==> config.mk <==
export PLATFORM = ihp-sg13g2
export DESIGN_NAME = nubus_slave_ctrl
export DESIGN_NICKNAME = d
export VERILOG_FILES = /design/src/rtl/nubus_pkg.sv /design/src/rtl/nubus_addr_decode.sv /design/src/rtl/nubus_slave_ctrl.sv
export SDC_FILE = /design/constraint.sdc
export NUM_CORES = 1
export LEC_CHECK = 0
export BUFFER_PORTS_ARGS = -buffer_cell sg13g2_buf_2
export CAP_MARGIN = 30
export CORE_MARGIN = 24
export CORE_UTILIZATION = 40
export CTS_CLUSTER_SIZE = 4
export DETAILED_ROUTE_END_ITERATION = 16
export GPL_ROUTABILITY_DRIVEN = 1
export PLACE_DENSITY = 0.78
export SYNTH_ARGS = -nofsm -noshare
export SYNTH_HDL_FRONTEND = slang
export SYNTH_HIERARCHICAL = 1
export SYNTH_SLANG_ARGS = --single-unit
export TNS_END_PERCENT = 30
==> constraint.sdc <==
create_clock -name clk -period 2.2 [get_ports clk]
set_input_delay 0.11 -clock clk [delete_from_list [all_inputs] [get_ports clk]]
set_output_delay 0.11 -clock clk [all_outputs]
set_load 0.005 [all_outputs]
==> src/rtl/nubus_pkg.sv <==
// Shared constants for the NuBus slave controller: ACK status codes, FSM
// encoding, slot-space nibbles and the byte-lane strobe helper.
package nubus_pkg;

  typedef logic [1:0] nub_status_t;

  localparam nub_status_t ST_COMPLETE = 2'b00;
  localparam nub_status_t ST_ERROR    = 2'b01;
  localparam nub_status_t ST_TIMEOUT  = 2'b10;
  localparam nub_status_t ST_TRYAGAIN = 2'b11;

  localparam logic [1:0] S_IDLE   = 2'd0;
  localparam logic [1:0] S_ACCESS = 2'd1;
  localparam logic [1:0] S_ACK    = 2'd2;

  localparam logic [3:0] SLOTS_NIBBLE = 4'hF;
  localparam logic [3:0] SUPER_MIN    = 4'h9;
  localparam logic [3:0] SUPER_MAX    = 4'hE;

  // tm0n low selects a single byte; otherwise addr[1:0] picks word/half, 10 is reserved
  function automatic logic [3:0] lane_strobe(input logic tm0n, input logic [1:0] lane);
    logic [3:0] s;
    if (!tm0n) begin
      s = 4'b0001 << lane;
    end else begin
      case (lane)
        2'b00:   s = 4'b1111;
        2'b01:   s = 4'b0011;
        2'b11:   s = 4'b1100;
        default: s = 4'b0000;
      endcase
    end
    return s;
  endfunction

endpackage

==> src/rtl/nubus_addr_decode.sv <==
// Combinational NuBus address decoder: slot, superslot and NUM_WIN mask/base
// windows, reduced to a one-hot vector with slot > super > window 0 > ... priority.
module nubus_addr_decode
  import nubus_pkg::*;
#(
  parameter int                     NUM_WIN      = 2,
  parameter logic [NUM_WIN*32-1:0]  WIN_BASE     = {32'h0000_0000, 32'h1000_0000},
  parameter logic [NUM_WIN*32-1:0]  WIN_MASK     = {32'hF000_0000, 32'hF000_0000},
  parameter int                     STD_SLOT_EN  = 1,
  parameter int                     STD_SUPER_EN = 1
) (
  input  logic [31:0]        i_addr,
  input  logic [3:0]         i_id,
  output logic [NUM_WIN+1:0] o_hit
);

  logic [NUM_WIN+1:0] w_raw;

  assign w_raw[0] = (STD_SLOT_EN != 0) && (i_addr[31:28] == SLOTS_NIBBLE)
                    && (i_addr[27:24] == i_id);
  assign w_raw[1] = (STD_SUPER_EN != 0) && (i_addr[31:28] == i_id)
                    && (i_id >= SUPER_MIN) && (i_id <= SUPER_MAX);

  for (genvar gi = 0; gi < NUM_WIN; gi++) begin : g_win
    assign w_raw[gi+2] = (i_addr & WIN_MASK[32*gi +: 32]) == WIN_BASE[32*gi +: 32];
  end

  // isolate the lowest set bit, which is the highest-priority hit
  assign o_hit = w_raw & (~w_raw + 1'b1);

endmodule

==> src/rtl/nubus_slave_ctrl.sv <==
// NuBus slave controller: decodes a START, runs one memory access and drives the
// ACK cycle with status and read data. Optional TRYAGAIN: NUBUS_SLV_TRYAGAIN_EN.
module nubus_slave_ctrl
  import nubus_pkg::*;
#(
  parameter int                     NUM_WIN        = 2,
  parameter logic [NUM_WIN*32-1:0]  WIN_BASE       = {32'h0000_0000, 32'h1000_0000},
  parameter logic [NUM_WIN*32-1:0]  WIN_MASK       = {32'hF000_0000, 32'hF000_0000},
  parameter int                     STD_SLOT_EN    = 1,
  parameter int                     STD_SUPER_EN   = 1,
  parameter int                     TIMEOUT_CYCLES = 255
) (
  input  logic               clk,
  input  logic               reset,
  input  logic               nub_startn,
  input  logic               nub_ackn,
  input  logic               nub_tm1n,
  input  logic               nub_tm0n,
  input  logic [31:0]        nub_adn,
  input  logic [3:0]         nub_idn,
  input  logic               mem_ready,
  input  logic               mem_err,
  input  logic [31:0]        mem_rdata,
`ifdef NUBUS_SLV_TRYAGAIN_EN
  input  logic               mem_busy,
`endif
  output logic               slv_ackn_o,
  output logic               slv_tm1n_o,
  output logic               slv_tm0n_o,
  output logic [31:0]        slv_ad_o,
  output logic               slv_ad_oe_o,
  output logic               slv_busy_o,
  output logic               mem_valid_o,
  output logic [3:0]         mem_write_o,
  output logic [31:0]        mem_addr_o,
  output logic [31:0]        mem_wdata_o,
  output logic [NUM_WIN+1:0] mem_win_o
);

  localparam logic [15:0] TO_LAST = 16'(TIMEOUT_CYCLES - 1);

  logic [1:0]         r_state;
  logic [15:0]        r_cnt;
  logic               r_write;
  logic [3:0]         r_strb;
  logic [31:0]        r_addr;
  logic [NUM_WIN+1:0] r_win;
  logic               r_valid;
  logic               r_ackn;
  logic               r_tm1n;
  logic               r_tm0n;
  logic               r_oe;
  logic [31:0]        r_ad;

  logic [31:0]        w_addr;
  logic [NUM_WIN+1:0] w_hit;
  logic               w_start;
  logic               w_reserved;
  logic               w_mem_busy;
  logic               w_ack_go;
  nub_status_t        w_ack_st;

  assign w_addr     = ~nub_adn;
  assign w_start    = ~nub_startn & nub_ackn;
  assign w_reserved = ~nub_tm1n & nub_tm0n & (w_addr[1:0] == 2'b10);
`ifdef NUBUS_SLV_TRYAGAIN_EN
  assign w_mem_busy = mem_busy;
`else
  assign w_mem_busy = 1'b0;
`endif

  nubus_addr_decode #(
    .NUM_WIN      (NUM_WIN),
    .WIN_BASE     (WIN_BASE),
    .WIN_MASK     (WIN_MASK),
    .STD_SLOT_EN  (STD_SLOT_EN),
    .STD_SUPER_EN (STD_SUPER_EN)
  ) u_decode (
    .i_addr (w_addr),
    .i_id   (~nub_idn),
    .o_hit  (w_hit)
  );

  // Every path into ACK: reserved/busy straight from IDLE, ready or timeout from ACCESS
  always_comb begin
    w_ack_go = 1'b0;
    w_ack_st = ST_COMPLETE;
    case (r_state)
      S_IDLE: begin
        if (w_start && (|w_hit)) begin
          if (w_reserved) begin
            w_ack_go = 1'b1;
            w_ack_st = ST_ERROR;
          end else if (w_mem_busy) begin
            w_ack_go = 1'b1;
            w_ack_st = ST_TRYAGAIN;
          end
        end
      end
      S_ACCESS: begin
        if (mem_ready) begin
          w_ack_go = 1'b1;
          w_ack_st = mem_err ? ST_ERROR : ST_COMPLETE;
        end else if (r_cnt == TO_LAST) begin
          w_ack_go = 1'b1;
          w_ack_st = ST_TIMEOUT;
        end
      end
      default: ;
    endcase
  end

  always_ff @(posedge clk or posedge reset) begin
    if (reset) begin
      r_state <= S_IDLE;
      r_cnt   <= '0;
      r_write <= 1'b0;
      r_strb  <= '0;
      r_addr  <= '0;
      r_win   <= '0;
      r_valid <= 1'b0;
      r_ackn  <= 1'b1;
      r_tm1n  <= 1'b1;
      r_tm0n  <= 1'b1;
      r_oe    <= 1'b0;
      r_ad    <= '1;
    end else begin
      r_ackn <= 1'b1;
      r_tm1n <= 1'b1;
      r_tm0n <= 1'b1;
      r_oe   <= 1'b0;
      r_ad   <= '1;
      if (r_state == S_IDLE && w_start) begin
        r_addr  <= w_addr;
        r_write <= ~nub_tm1n;
        r_strb  <= nub_tm1n ? 4'b0000 : lane_strobe(nub_tm0n, w_addr[1:0]);
        r_win   <= w_hit;
      end
      if (w_ack_go) begin
        r_state          <= S_ACK;
        r_valid          <= 1'b0;
        r_ackn           <= 1'b0;
        {r_tm1n, r_tm0n} <= ~w_ack_st;
        // COMPLETE only arises from ACCESS, so r_write is the latched direction here
        if (w_ack_st == ST_COMPLETE && !r_write) begin
          r_oe <= 1'b1;
          r_ad <= ~mem_rdata;
        end
      end else begin
        case (r_state)
          S_IDLE: begin
            if (w_start && (|w_hit)) begin
              r_state <= S_ACCESS;
              r_valid <= 1'b1;
              r_cnt   <= '0;
            end
          end
          S_ACCESS: r_cnt   <= r_cnt + 16'd1;
          default:  r_state <= S_IDLE;
        endcase
      end
    end
  end

  assign slv_ackn_o  = r_ackn;
  assign slv_tm1n_o  = r_tm1n;
  assign slv_tm0n_o  = r_tm0n;
  assign slv_ad_o    = r_ad;
  assign slv_ad_oe_o = r_oe;
  assign slv_busy_o  = (r_state != S_IDLE);
  assign mem_valid_o = r_valid;
  assign mem_write_o = r_valid ? r_strb : 4'b0000;
  assign mem_addr_o  = r_addr;
  assign mem_wdata_o = ~nub_adn;
  assign mem_win_o   = r_win;

endmodule

==> impl_metrics.py, run 1 <==
metrics = {
    "clocking": {
        "insertion_delay_ns": 0.29,
        "cts_num_sinks": 96,
        "tritoncts": "done",
        "cts-root-buf": "buf_8",
        "cts-buffers-inserted": 17,
        "path_clk_slew_ns": 0.03,
        "htree_levels": 4,
        "clockBufferDepth": 2,
    },
    "critical_path": {
        "startpoint_type": "primary input",
        "path_class": "in -> reg",
        "end_kind": "flop",
        "cp_data_required_time_ns": 2.37,
        "worstPathMaxFanout": 7,
        "crit-reg2reg-launch": "r_cnt[1]$_DFFE_PP0P_",
        "r2r_cells": 5,
        "crit_arrival_ns": 2.05,
        "reg2reg_to": "r_cnt[15]$_DFFE_PP0P_",
        "reg2reg_slack_ns": 0.74,
    },
    "layout": {
        "fin_cells": 732,
        "drive_gt1_frac": 0.2869,
        "area_delta_synth_final_pct": 46.31,
        "seq_area_sq_um": 4703,
        "multiInputGateArea_sq_um": 2444,
        "nFillCells": 925,
        "final_nets": 810,
        "post-route-util": 0.5992,
        "antennaDiodeCount": 0,
    },
    "sta": {
        "rsz0062_at_grt": "false",
        "period_minus_slack_ns": 1.878,
        "maxSlewHeadroom": 0.8364,
        "setup_viol": 0,
        "tightest_slew_ns": 0.4102,
        "final_max_slew_viol_count": 0,
        "finClkSkew_ns": 0.004622,
        "drv_fanout": 1,
        "hold_viol": 0,
        "fmax_mhz": 532.6,
        "final.setup.tns_ns": 0,
        "period_share": 0.8535,
    },
    "route": {
        "drtPass1Iterations": 4,
        "vias": 4057,
        "routedWlPerCell_um": 28.99,
        "drt_wl_total_um": 21220,
        "dr.first_iter.drc_count": 282,
        "drc_errors": 0,
        "ant_nets": 0,
        "vias_per_cell": 5.542,
    },
    "synth": {
        "syn_nets": 521,
        "synthesis.area_sq_um": 7758,
        "syn_avg_cell_area_sq_um": 17.43,
        "ys_seq_area_frac": 0.6062,
        "ys_warn_count": 4,
        "ys_ff_latch": 96,
        "ys_types": 29,
        "ys.flop_type": "dfrbpq_1",
        "postSynthCellCount": 445,
    },
    "worst_hold_path": {
        "hold_depth": 2,
        "min_from": "nub_adn[0]",
        "whs_endpoint": "mem_addr_o[0]$_DFFE_PP0P_",
        "hold_path_class": "in -> reg",
    },
    "grt": {
        "globalRouteTotalUtil": 0.08134,
        "globalRoute.totalOverflow": 0,
        "grt_pass1_wl_um": 32160,
        "grt_max_degree": 17,
        "grt_pass1_vias": 4197,
        "antenna_found_initial": 0,
    },
    "placement": {
        "dpl.hpwl_um": 15630,
        "gp_congestion": 0.5933,
        "numPortBuffers": 185,
        "place_inst": 651,
    },
    "floorplanning": {
        "num_rows": 36,
        "die_area_sq_um": 35070,
        "initial_core_util": 0.4096,
        "taps": 0,
        "die_h_um": 187.3,
        "dieWidth_um": 187.3,
        "coreArea_sq_um": 18940,
        "ios": 186,
    },
    "power_and_ir_drop": {
        "p_leak_uw": 0.5734,
        "powerDensity_nw_per_um2": 417.4,
        "ir_drop_uv": 7373,
    },
    "flow_run": {
        "drv_cap": 0,
    },
    "run_status": {
        "outcome": "finished with violations",
        "violations": "fanout limit",
    },
}
## state kept, by name (all words and copies together), names as in the netlist
register and count:
slv_tm1n_o 1, r_write 1, slv_ackn_o 1, r_strb 4, slv_ad_o 32, mem_valid_o 1
r_cnt 16, mem_addr_o 32, mem_win_o 4, r_state 2, slv_ad_oe_o 1, slv_tm0n_o 1
## cell type report
type / instances / area share
multi-input cells: 249 / 0.2153
clock buffers: 17 / 0.06602
repair buffers: 288 / 0.2650
inverters: 82 / 0.03932
flip-flops and latches: 96 / 0.4143
## routing by layer
| metal | global-route usage | up-vias | routed length, um |
|---|---|---|---|
| Metal1 | - | 2062 | - |
| Metal2 | 0.2199 | 1876 | 12010 |
| Metal3 | 0.1155 | 117 | 8477 |
| Metal4 | 0.001995 | 2 | 710 |
| Metal5 | 0 | - | 21 |
## worst max-delay path by stage
| stage | from | end | depth (start not counted) |
|---|---|---|---|
| floorplan | reset | mem_addr_o[0]$_DFFE_PP0P_ | 1 |
| global placement | nub_adn[30] | r_cnt[15]$_DFFE_PP0P_ | 11 |
| detailed placement | nub_adn[30] | r_cnt[15]$_DFFE_PP0P_ | 11 |
| CTS | nub_adn[30] | r_cnt[4]$_DFFE_PP0P_ | 12 |
| global route | nub_adn[29] | r_cnt[4]$_DFFE_PP0P_ | 11 |
| finish | nub_adn[30] | r_cnt[4]$_DFFE_PP0P_ | 12 |
## report_power, final
group	switching [uW]	total [uW]	internal (uW)
Clock	501	1590	1090
Sequential	76.0	2660	2590
Combinational	233	488	255
Total	810	4740	3930
## what timing repair did
action,in CTS,in global routing
setup buffers,0,0
hold buffers,64,0
gates resized for setup,0,0
endpoints found under the hold margin,64,0
## synth_stat cells, drive strengths merged (4+ instances only)
master	count	share of area
xnor2	4	0.0075
nand4	6	0.0084
nand3	16	0.019
nor2b	16	0.019
nand2b	4	0.0047
nor3	15	0.019
buf	18	0.021
nor2	24	0.022
and2	41	0.048
dfrbpq	96	0.61
o21ai	36	0.042
mux2	16	0.037
nor4	10	0.018
nand2	41	0.038
a22oi	7	0.0098
inv	82	0.058
## metrics by stage
step	setup WS (ns)	total power (uW)	hold WS, ns	instance area, sq um
3_3_place_gp	0.4591	3071	0.2592	9556
6_report	0.3223	4738	0.04400	11350
4_1_cts	0.3467	4759	0.02038	11350
5_1_grt	0.2022	4903	0.02473	11350
2_1_floorplan	0.2272	2851	0.1659	7758
3_5_place_dp	0.4304	3095	0.2611	9556
## worst max-delay path, stage by stage
cell and delay, ns:
dlygate4sd3_1 0.37, buf_2 0.09, inv_1 0.09, xnor2_1 0.12
nand4_1 0.13, a21oi_1 0.12, nor4_1 0.08, nor4_2 0.19
mux2_1 0.23, buf_1 0.13, nor4_1 0.19, mux2_1 0.20
## placed cells by master (no fill, tap or decap), drive strengths merged, types with 4 or more instances in the layout
master       Yosys  routed
nand4            6       6
dfrbpq          96      96
inv             82      82
buf             18     241
nor2            24      24
nor3            15      15
nor4            10      10
dlygate4sd3      0      64
nand2b           4       4
nand3           16      16
mux2            16      16
xnor2            4       4
nand2           41      41
a22oi            7       7
nor2b           16      16
and2            41      41
o21ai           36      36
## cell families after synthesis
group,after synthesis,synth area share
xor+xnor,5,0.009355
buf+inv,100,0.07881
simple gates,181,0.2103
compound gates,47,0.05797
flops,96,0.6062
mux,16,0.03742
Power figures use the tool's default switching activity.
==> run 2: changes to the inputs <==
--- a/config.mk
+++ b/config.mk
@@ -12,6 +12,7 @@
 export CTS_CLUSTER_SIZE = 4
 export DETAILED_ROUTE_END_ITERATION = 16
 export GPL_ROUTABILITY_DRIVEN = 1
+export MAX_ROUTING_LAYER = Metal4
 export PLACE_DENSITY = 0.78
 export SYNTH_ARGS = -nofsm -noshare
 export SYNTH_HDL_FRONTEND = slang
==> run 2 against run 1 <==
Final cell count unchanged. Global-route usage increased by 3.1 points. Critical path depth unchanged. Largest cell class unchanged. Register-to-register slack about the same. Via count decreased by 0.96%. The flow still finishes with violations (fanout limit). Wire length about the same. Final area unchanged. Core utilization unchanged. Sequential share of layout area unchanged. First-iteration DRC count increased by 9.2%.
==> impl_metrics.py, run 2 (synthesis gave the netlist of run 1 again) <==
metrics = {
    "run_status": {
        "outcome": "finished with violations",
        "violations": "fanout limit",
    },
    "floorplanning": {
        "initial_core_util": 0.4096,
        "num_rows": 36,
        "ios": 186,
        "coreArea_sq_um": 18940,
        "die_area_sq_um": 35070,
        "die_h_um": 187.3,
        "dieWidth_um": 187.3,
        "taps": 0,
    },
    "critical_path": {
        "cp_data_required_time_ns": 2.37,
        "end_kind": "flop",
        "worstPathMaxFanout": 7,
        "startpoint_type": "primary input",
        "crit_arrival_ns": 2.05,
        "path_class": "in -> reg",
    },
    "layout": {
        "layout_commonest_cell": "buf_2",
        "antennaDiodeCount": 0,
        "nFillCells": 925,
        "fin_cells": 732,
        "final_cell_mix": "186 x buf_2, 96 x dfrbpq_1, 82 x inv_1, 64 x dlygate4sd3_1",
        "area_delta_synth_final_pct": 46.31,
        "drive_gt1_frac": 0.2869,
        "final_nets": 810,
    },
    "clocking": {
        "cts-root-buf": "buf_8",
        "cts_num_sinks": 96,
        "tritoncts": "done",
        "postCtsSetupBuffers": 0,
        "cts-buffers-inserted": 17,
        "htree_levels": 4,
        "path_clk_slew_ns": 0.03,
        "insertion_delay_ns": 0.29,
        "clockBufferDepth": 2,
    },
    "sta": {
        "maxSlewHeadroom": 0.8425,
        "tightest_slew_ns": 0.3949,
        "fmax_mhz": 533.5,
        "final_max_slew_viol_count": 0,
        "rsz0062_at_grt": "false",
        "finClkSkew_ns": 0.004435,
        "period_share": 0.8520,
        "period_minus_slack_ns": 1.874,
        "hold_viol": 0,
        "drv_fanout": 1,
        "setup_viol": 0,
        "final.setup.tns_ns": 0,
    },
    "route": {
        "dr.first_iter.drc_count": 308,
        "drt-metal2-wl_um": 12030,
        "ant_nets": 0,
        "metal4_length_um": 681,
        "wl_metal3_um": 8514,
        "vias_per_cell": 5.489,
        "drtPass1Iterations": 4,
        "vias": 4018,
        "routedWlPerCell_um": 29.00,
        "drc_errors": 0,
        "drt_wl_total_um": 21230,
    },
    "power_and_ir_drop": {
        "powerDensity_nw_per_um2": 418.0,
        "ir_drop_uv": 7420,
        "p_leak_uw": 0.5734,
    },
    "grt": {
        "grt_max_degree": 17,
        "globalRoute.totalOverflow": 0,
        "antenna_found_initial": 0,
        "grt_pass1_vias": 4213,
        "globalRouteTotalUtil": 0.1128,
        "grt_pass1_wl_um": 32230,
    },
    "placement": {
        "place_inst": 651,
        "numPortBuffers": 185,
        "gp_congestion": 0.7432,
        "dpl.hpwl_um": 15630,
    },
    "worst_hold_path": {
        "hold_path_class": "in -> reg",
    },
    "flow_run": {
        "drv_cap": 0,
    },
}
[run 2: cell counts in the layout (fill, tap and decap cells not counted)]
No cell type changed its count.
[run 2: layout make-up]
class	instances	area, sq um	area share
Sequential cell	96	4703	0.4143
Multi-Input combinational cell	249	2444	0.2153
Clock buffer	17	749.3	0.06602
Timing Repair Buffer	288	3008	0.2650
Inverter	82	446.3	0.03932
[run 2: critical path: stages]
cell           delay, ns
dlygate4sd3_1       0.37
buf_2               0.09
inv_1               0.10
xnor2_1             0.12
nand4_1             0.12
a21oi_1             0.12
nor4_1              0.08
nor4_2              0.19
mux2_1              0.23
buf_1               0.14
nor4_1              0.19
mux2_1              0.20
[run 2: path summary, 6_finish.rpt]
path | end | cells past startpoint | slack, ns | startpoint
setup reg to reg | r_cnt[15]$_DFFE_PP0P_ | 5 | 0.73 | r_cnt[1]$_DFFE_PP0P_
min in group asynchronous | slv_ad_o[23]$_DFF_PP1_ | 2 | 0.15 | reset
setup / recovery | r_cnt[4]$_DFFE_PP0P_ | 12 | 0.33 | nub_adn[30]
hold reg to reg | mem_addr_o[10]$_DFFE_PP0P_ | 2 | 0.28 | mem_addr_o[10]$_DFFE_PP0P_
hold / removal | mem_addr_o[0]$_DFFE_PP0P_ | 2 | 0.05 | nub_adn[0]
max in group asynchronous | slv_ad_o[2]$_DFF_PP1_ | 5 | 1.32 | reset
[run 2: metrics by stage]
| stage | hold WS [ns] | setup WS, ns | util | cell area [sq um] | power (uW) |
|---|---|---|---|---|---|
| 6_report | 0.04580 | 0.3256 | 0.5992 | 11350 | 4745 |
| 5_1_grt | 0.02430 | 0.1993 | 0.5992 | 11350 | 4905 |
| 4_1_cts | 0.02038 | 0.3467 | 0.5992 | 11350 | 4759 |
| 3_5_place_dp | 0.2611 | 0.4304 | 0.5045 | 9556 | 3095 |
| 3_3_place_gp | 0.2592 | 0.4591 | 0.5045 | 9556 | 3071 |
| 2_1_floorplan | 0.1659 | 0.2272 | - | 7758 | 2851 |
[run 2: what timing repair did]
item | in CTS | in global routing
hold endpoints to repair | 64 | 0
setup endpoints to repair | 0 | 0
gates resized for setup | 0 | 0
hold buffers | 64 | 0
[run 2: report_power, final]
| group | switching, uW | internal (uW) | total [uW] |
|---|---|---|---|
| Combinational | 233 | 255 | 488 |
| Clock | 507 | 1090 | 1590 |
| Sequential | 76.6 | 2590 | 2660 |
| Total | 817 | 3930 | 4740 |
[run 2: routing by layer]
metal / share of wire / track usage
Metal2: 0.57 / 0.2195
Metal3: 0.40 / 0.1159
Metal4: 0.032 / 0.001995
Metal5: 0 / -
==> run 3: changes to the inputs <==
--- a/config.mk
+++ b/config.mk
@@ -5,9 +5,10 @@
 export SDC_FILE = /design/constraint.sdc
 export NUM_CORES = 1
 export LEC_CHECK = 0
+export ABC_AREA = 1
 export BUFFER_PORTS_ARGS = -buffer_cell sg13g2_buf_2
 export CAP_MARGIN = 30
-export CORE_MARGIN = 24
+export CORE_MARGIN = 17
 export CORE_UTILIZATION = 40
 export CTS_CLUSTER_SIZE = 4
 export DETAILED_ROUTE_END_ITERATION = 16
==> run 3 against run 2 <==
The flow still finishes with violations (fanout limit). Critical path depth is 5 higher. Sequential power is 18% higher. Maximum frequency is 0.65% lower. Critical path type unchanged. Critical endpoint is now slv_ad_o[10]$_DFF_PP1_.
==> impl_metrics.py, run 3 <==
metrics = {
    "sta": {
        "hold_viol": 0,
        "finClkSkew_ns": 0.002639,
        "period_minus_slack_ns": 1.887,
        "setup_viol": 0,
        "final_max_slew_viol_count": 0,
        "drv_fanout": 1,
        "tightest_slew_ns": 0.2344,
        "fmax_mhz": 530.0,
        "rsz0062_at_grt": "false",
        "maxSlewHeadroom": 0.9065,
        "final.setup.tns_ns": 0,
        "period_share": 0.8576,
        "holdWs_ns": 0.02133,
    },
    "synth": {
        "syn_avg_cell_area_sq_um": 16.33,
        "netlist_top_cells_area": "dfrbpq_1 62%, inv_1 7.6%, nor2_1 5.6%, a21oi_1 5.5%, nor2b_1 4.4%",
        "postSynthCellCount": 467,
        "ys_seq_area_frac": 0.6167,
        "ys_types": 28,
        "syn_nets": 543,
        "synth_commonest_cells": "107 x inv_1, 96 x dfrbpq_1, 59 x nor2_1, 46 x a21oi_1, 37 x nor2b_1",
        "synth_top_area_share": 0.6167,
        "yosysTopAreaCell": "dfrbpq_1",
        "ys_ff_latch": 96,
        "post-synth-top-count-cell": "inv_1",
        "synthesis.area_sq_um": 7626,
        "ys_warn_count": 4,
        "ys.flop_type": "dfrbpq_1",
    },
    "run_status": {
        "outcome": "finished with violations",
        "violations": "fanout limit",
    },
    "floorplanning": {
        "dieWidth_um": 172.1,
        "initial_core_util": 0.4068,
        "ios": 186,
        "coreArea_sq_um": 18750,
        "taps": 0,
        "num_rows": 36,
        "die_h_um": 172.1,
        "die_area_sq_um": 29610,
    },
    "critical_path": {
        "crit_arrival_ns": 2.09,
        "path_delay_family": "buffers and inverters",
        "critPathMaxStageDelay_ns": 0.36,
        "path_class": "in -> reg",
        "cp_common_cell": "nand2_1",
        "end_kind": "flop",
        "path_cells": "dlygate4sd3_1 -> buf_2 -> inv_1 -> nand2_2 -> nand2_1 -> nand2_1 -> nand2_1 -> nor2_1 -> nor2_1 -> nand3_1 -> nand3_1 -> o21ai_1 -> nor3_1 -> inv_1 -> buf_1 -> buf_1 -> nor2b_1",
        "slowest_stage": "dlygate4sd3_1",
        "worstPathMaxFanout": 7,
        "crit_buf_inv": 6,
        "cp_data_required_time_ns": 2.40,
        "startpoint_type": "primary input",
    },
    "route": {
        "dr.first_iter.drc_count": 173,
        "routedWlPerCell_um": 25.28,
        "drtPass1Iterations": 4,
        "drt_wl_total_um": 19110,
        "ant_nets": 0,
        "vias": 4120,
        "drc_errors": 0,
        "vias_per_cell": 5.450,
    },
    "clocking": {
        "insertion_delay_ns": 0.33,
        "postCtsSetupBuffers": 0,
        "cts_hold_buf": 66,
        "htree_levels": 4,
        "cts-buffers-inserted": 17,
        "clockBufferDepth": 2,
        "cts_num_sinks": 96,
        "cts.repair.resized": 0,
        "tritoncts": "done",
        "cts-root-buf": "buf_4",
        "path_clk_slew_ns": 0.03,
    },
    "grt": {
        "globalRoute.totalOverflow": 0,
        "grt_max_degree": 17,
        "antenna_found_initial": 0,
        "grt_pass1_wl_um": 29020,
        "globalRouteTotalUtil": 0.1219,
        "grt_pass1_vias": 4159,
    },
    "placement": {
        "placed_area_sq_um": 9413,
        "gp_congestion": 0.8024,
        "numPortBuffers": 185,
        "dpl.hpwl_um": 13820,
        "place_inst": 673,
    },
    "layout": {
        "nFillCells": 951,
        "final_cell_mix": "186 x buf_2, 107 x inv_1, 96 x dfrbpq_1, 66 x dlygate4sd3_1, 59 x nor2_1",
        "stdcell_area_sq_um": 10880,
        "antennaDiodeCount": 0,
        "area_delta_synth_final_pct": 42.71,
        "fin_cells": 756,
        "layout_commonest_cell": "buf_2",
        "drive_gt1_frac": 0.2804,
        "final_nets": 834,
    },
    "power_and_ir_drop": {
        "powerDensity_nw_per_um2": 465.9,
        "p_leak_uw": 0.5809,
        "ir_drop_uv": 6484,
    },
    "flow_run": {
        "drv_cap": 0,
    },
    "worst_hold_path": {
        "hold_path_class": "in -> reg",
    },
}
## run 3: changes by cell type in the layout (fill, tap and decap cells not counted), sizes merged, moves of 14 or more
| cell | previous run | this run |
|---|---|---|
| a21oi | 1 | 46 |
| nor2 | 24 | 60 |
| o21ai | 36 | 18 |
| and2 | 41 | 1 |
| inv | 82 | 108 |
| mux2 | 16 | 2 |
| nor2b | 16 | 38 |
## run 3: cell type report
| cell class | instances | area, sq um | share of cell area |
|---|---|---|---|
| inverter | 108 | 589.7 | 0.05418 |
| sequential | 96 | 4703 | 0.4321 |
| clock buffer | 17 | 391.9 | 0.03601 |
| multi-input combinational | 249 | 2186 | 0.2009 |
| timing repair buffer | 286 | 3012 | 0.2768 |
## run 3: worst min-delay path, stage by stage
cell and delay (ns):
buf_2 0.06, nor2_1 0.05, nand3_1 0.05, o21ai_1 0.05
## run 3: report_power, final
| group | switching (uW) | internal [uW] |
|---|---|---|
| combinational | 501 | 487 |
| sequential | 171 | 2960 |
| clock | 405 | 548 |
| total | 1080 | 3990 |
## run 3: per-layer routing
layer	GRT usage	wire length, um	vias to the layer above
Metal1	-	-	2068
Metal2	0.2441	10940	1924
Metal3	0.1197	7334	128
Metal4	0.002618	836	0
Metal5	-	0	-
## run 3: worst paths after layout
| kind | start | depth (start not counted) | to | slack, ns |
|---|---|---|---|---|
| max | nub_adn[30] | 17 | slv_ad_o[10]$_DFF_PP1_ | 0.31 |
| max reg2reg | r_state[1]$_DFFE_PP0P_ | 9 | mem_addr_o[5]$_DFFE_PP0P_ | 0.66 |
| min in group asynchronous | reset | 3 | r_cnt[4]$_DFFE_PP0P_ | 0.20 |
| min reg2reg | r_strb[0]$_DFFE_PP0P_ | 2 | r_strb[0]$_DFFE_PP0P_ | 0.29 |
| min | nub_tm1n | 4 | r_strb[1]$_DFFE_PP0P_ | 0.02 |
| max in group asynchronous | reset | 5 | slv_ad_o[10]$_DFF_PP1_ | 1.44 |
## run 3: per-stage QoR
stage                     utilization  setup slack (ns)  total power (uW)
after global placement         0.5021            0.4246              4022
final                          0.5805            0.3133              5071
after floorplan                     -            0.2272              3573
after CTS                      0.5805            0.2928              5096
after global routing           0.5805           0.09203              5304
after detailed placement       0.5021            0.3323              4065
## run 3: kinds of logic after synthesis
group / count (synthesis) / synth area share
buffers and inverters: 122 / 0.09660
DFF: 96 / 0.6167
AOI/OAI and AO/OA: 65 / 0.07756
and+or+nand+nor: 175 / 0.1911
muxes: 2 / 0.004759
xor gates and xnor gates: 7 / 0.01332
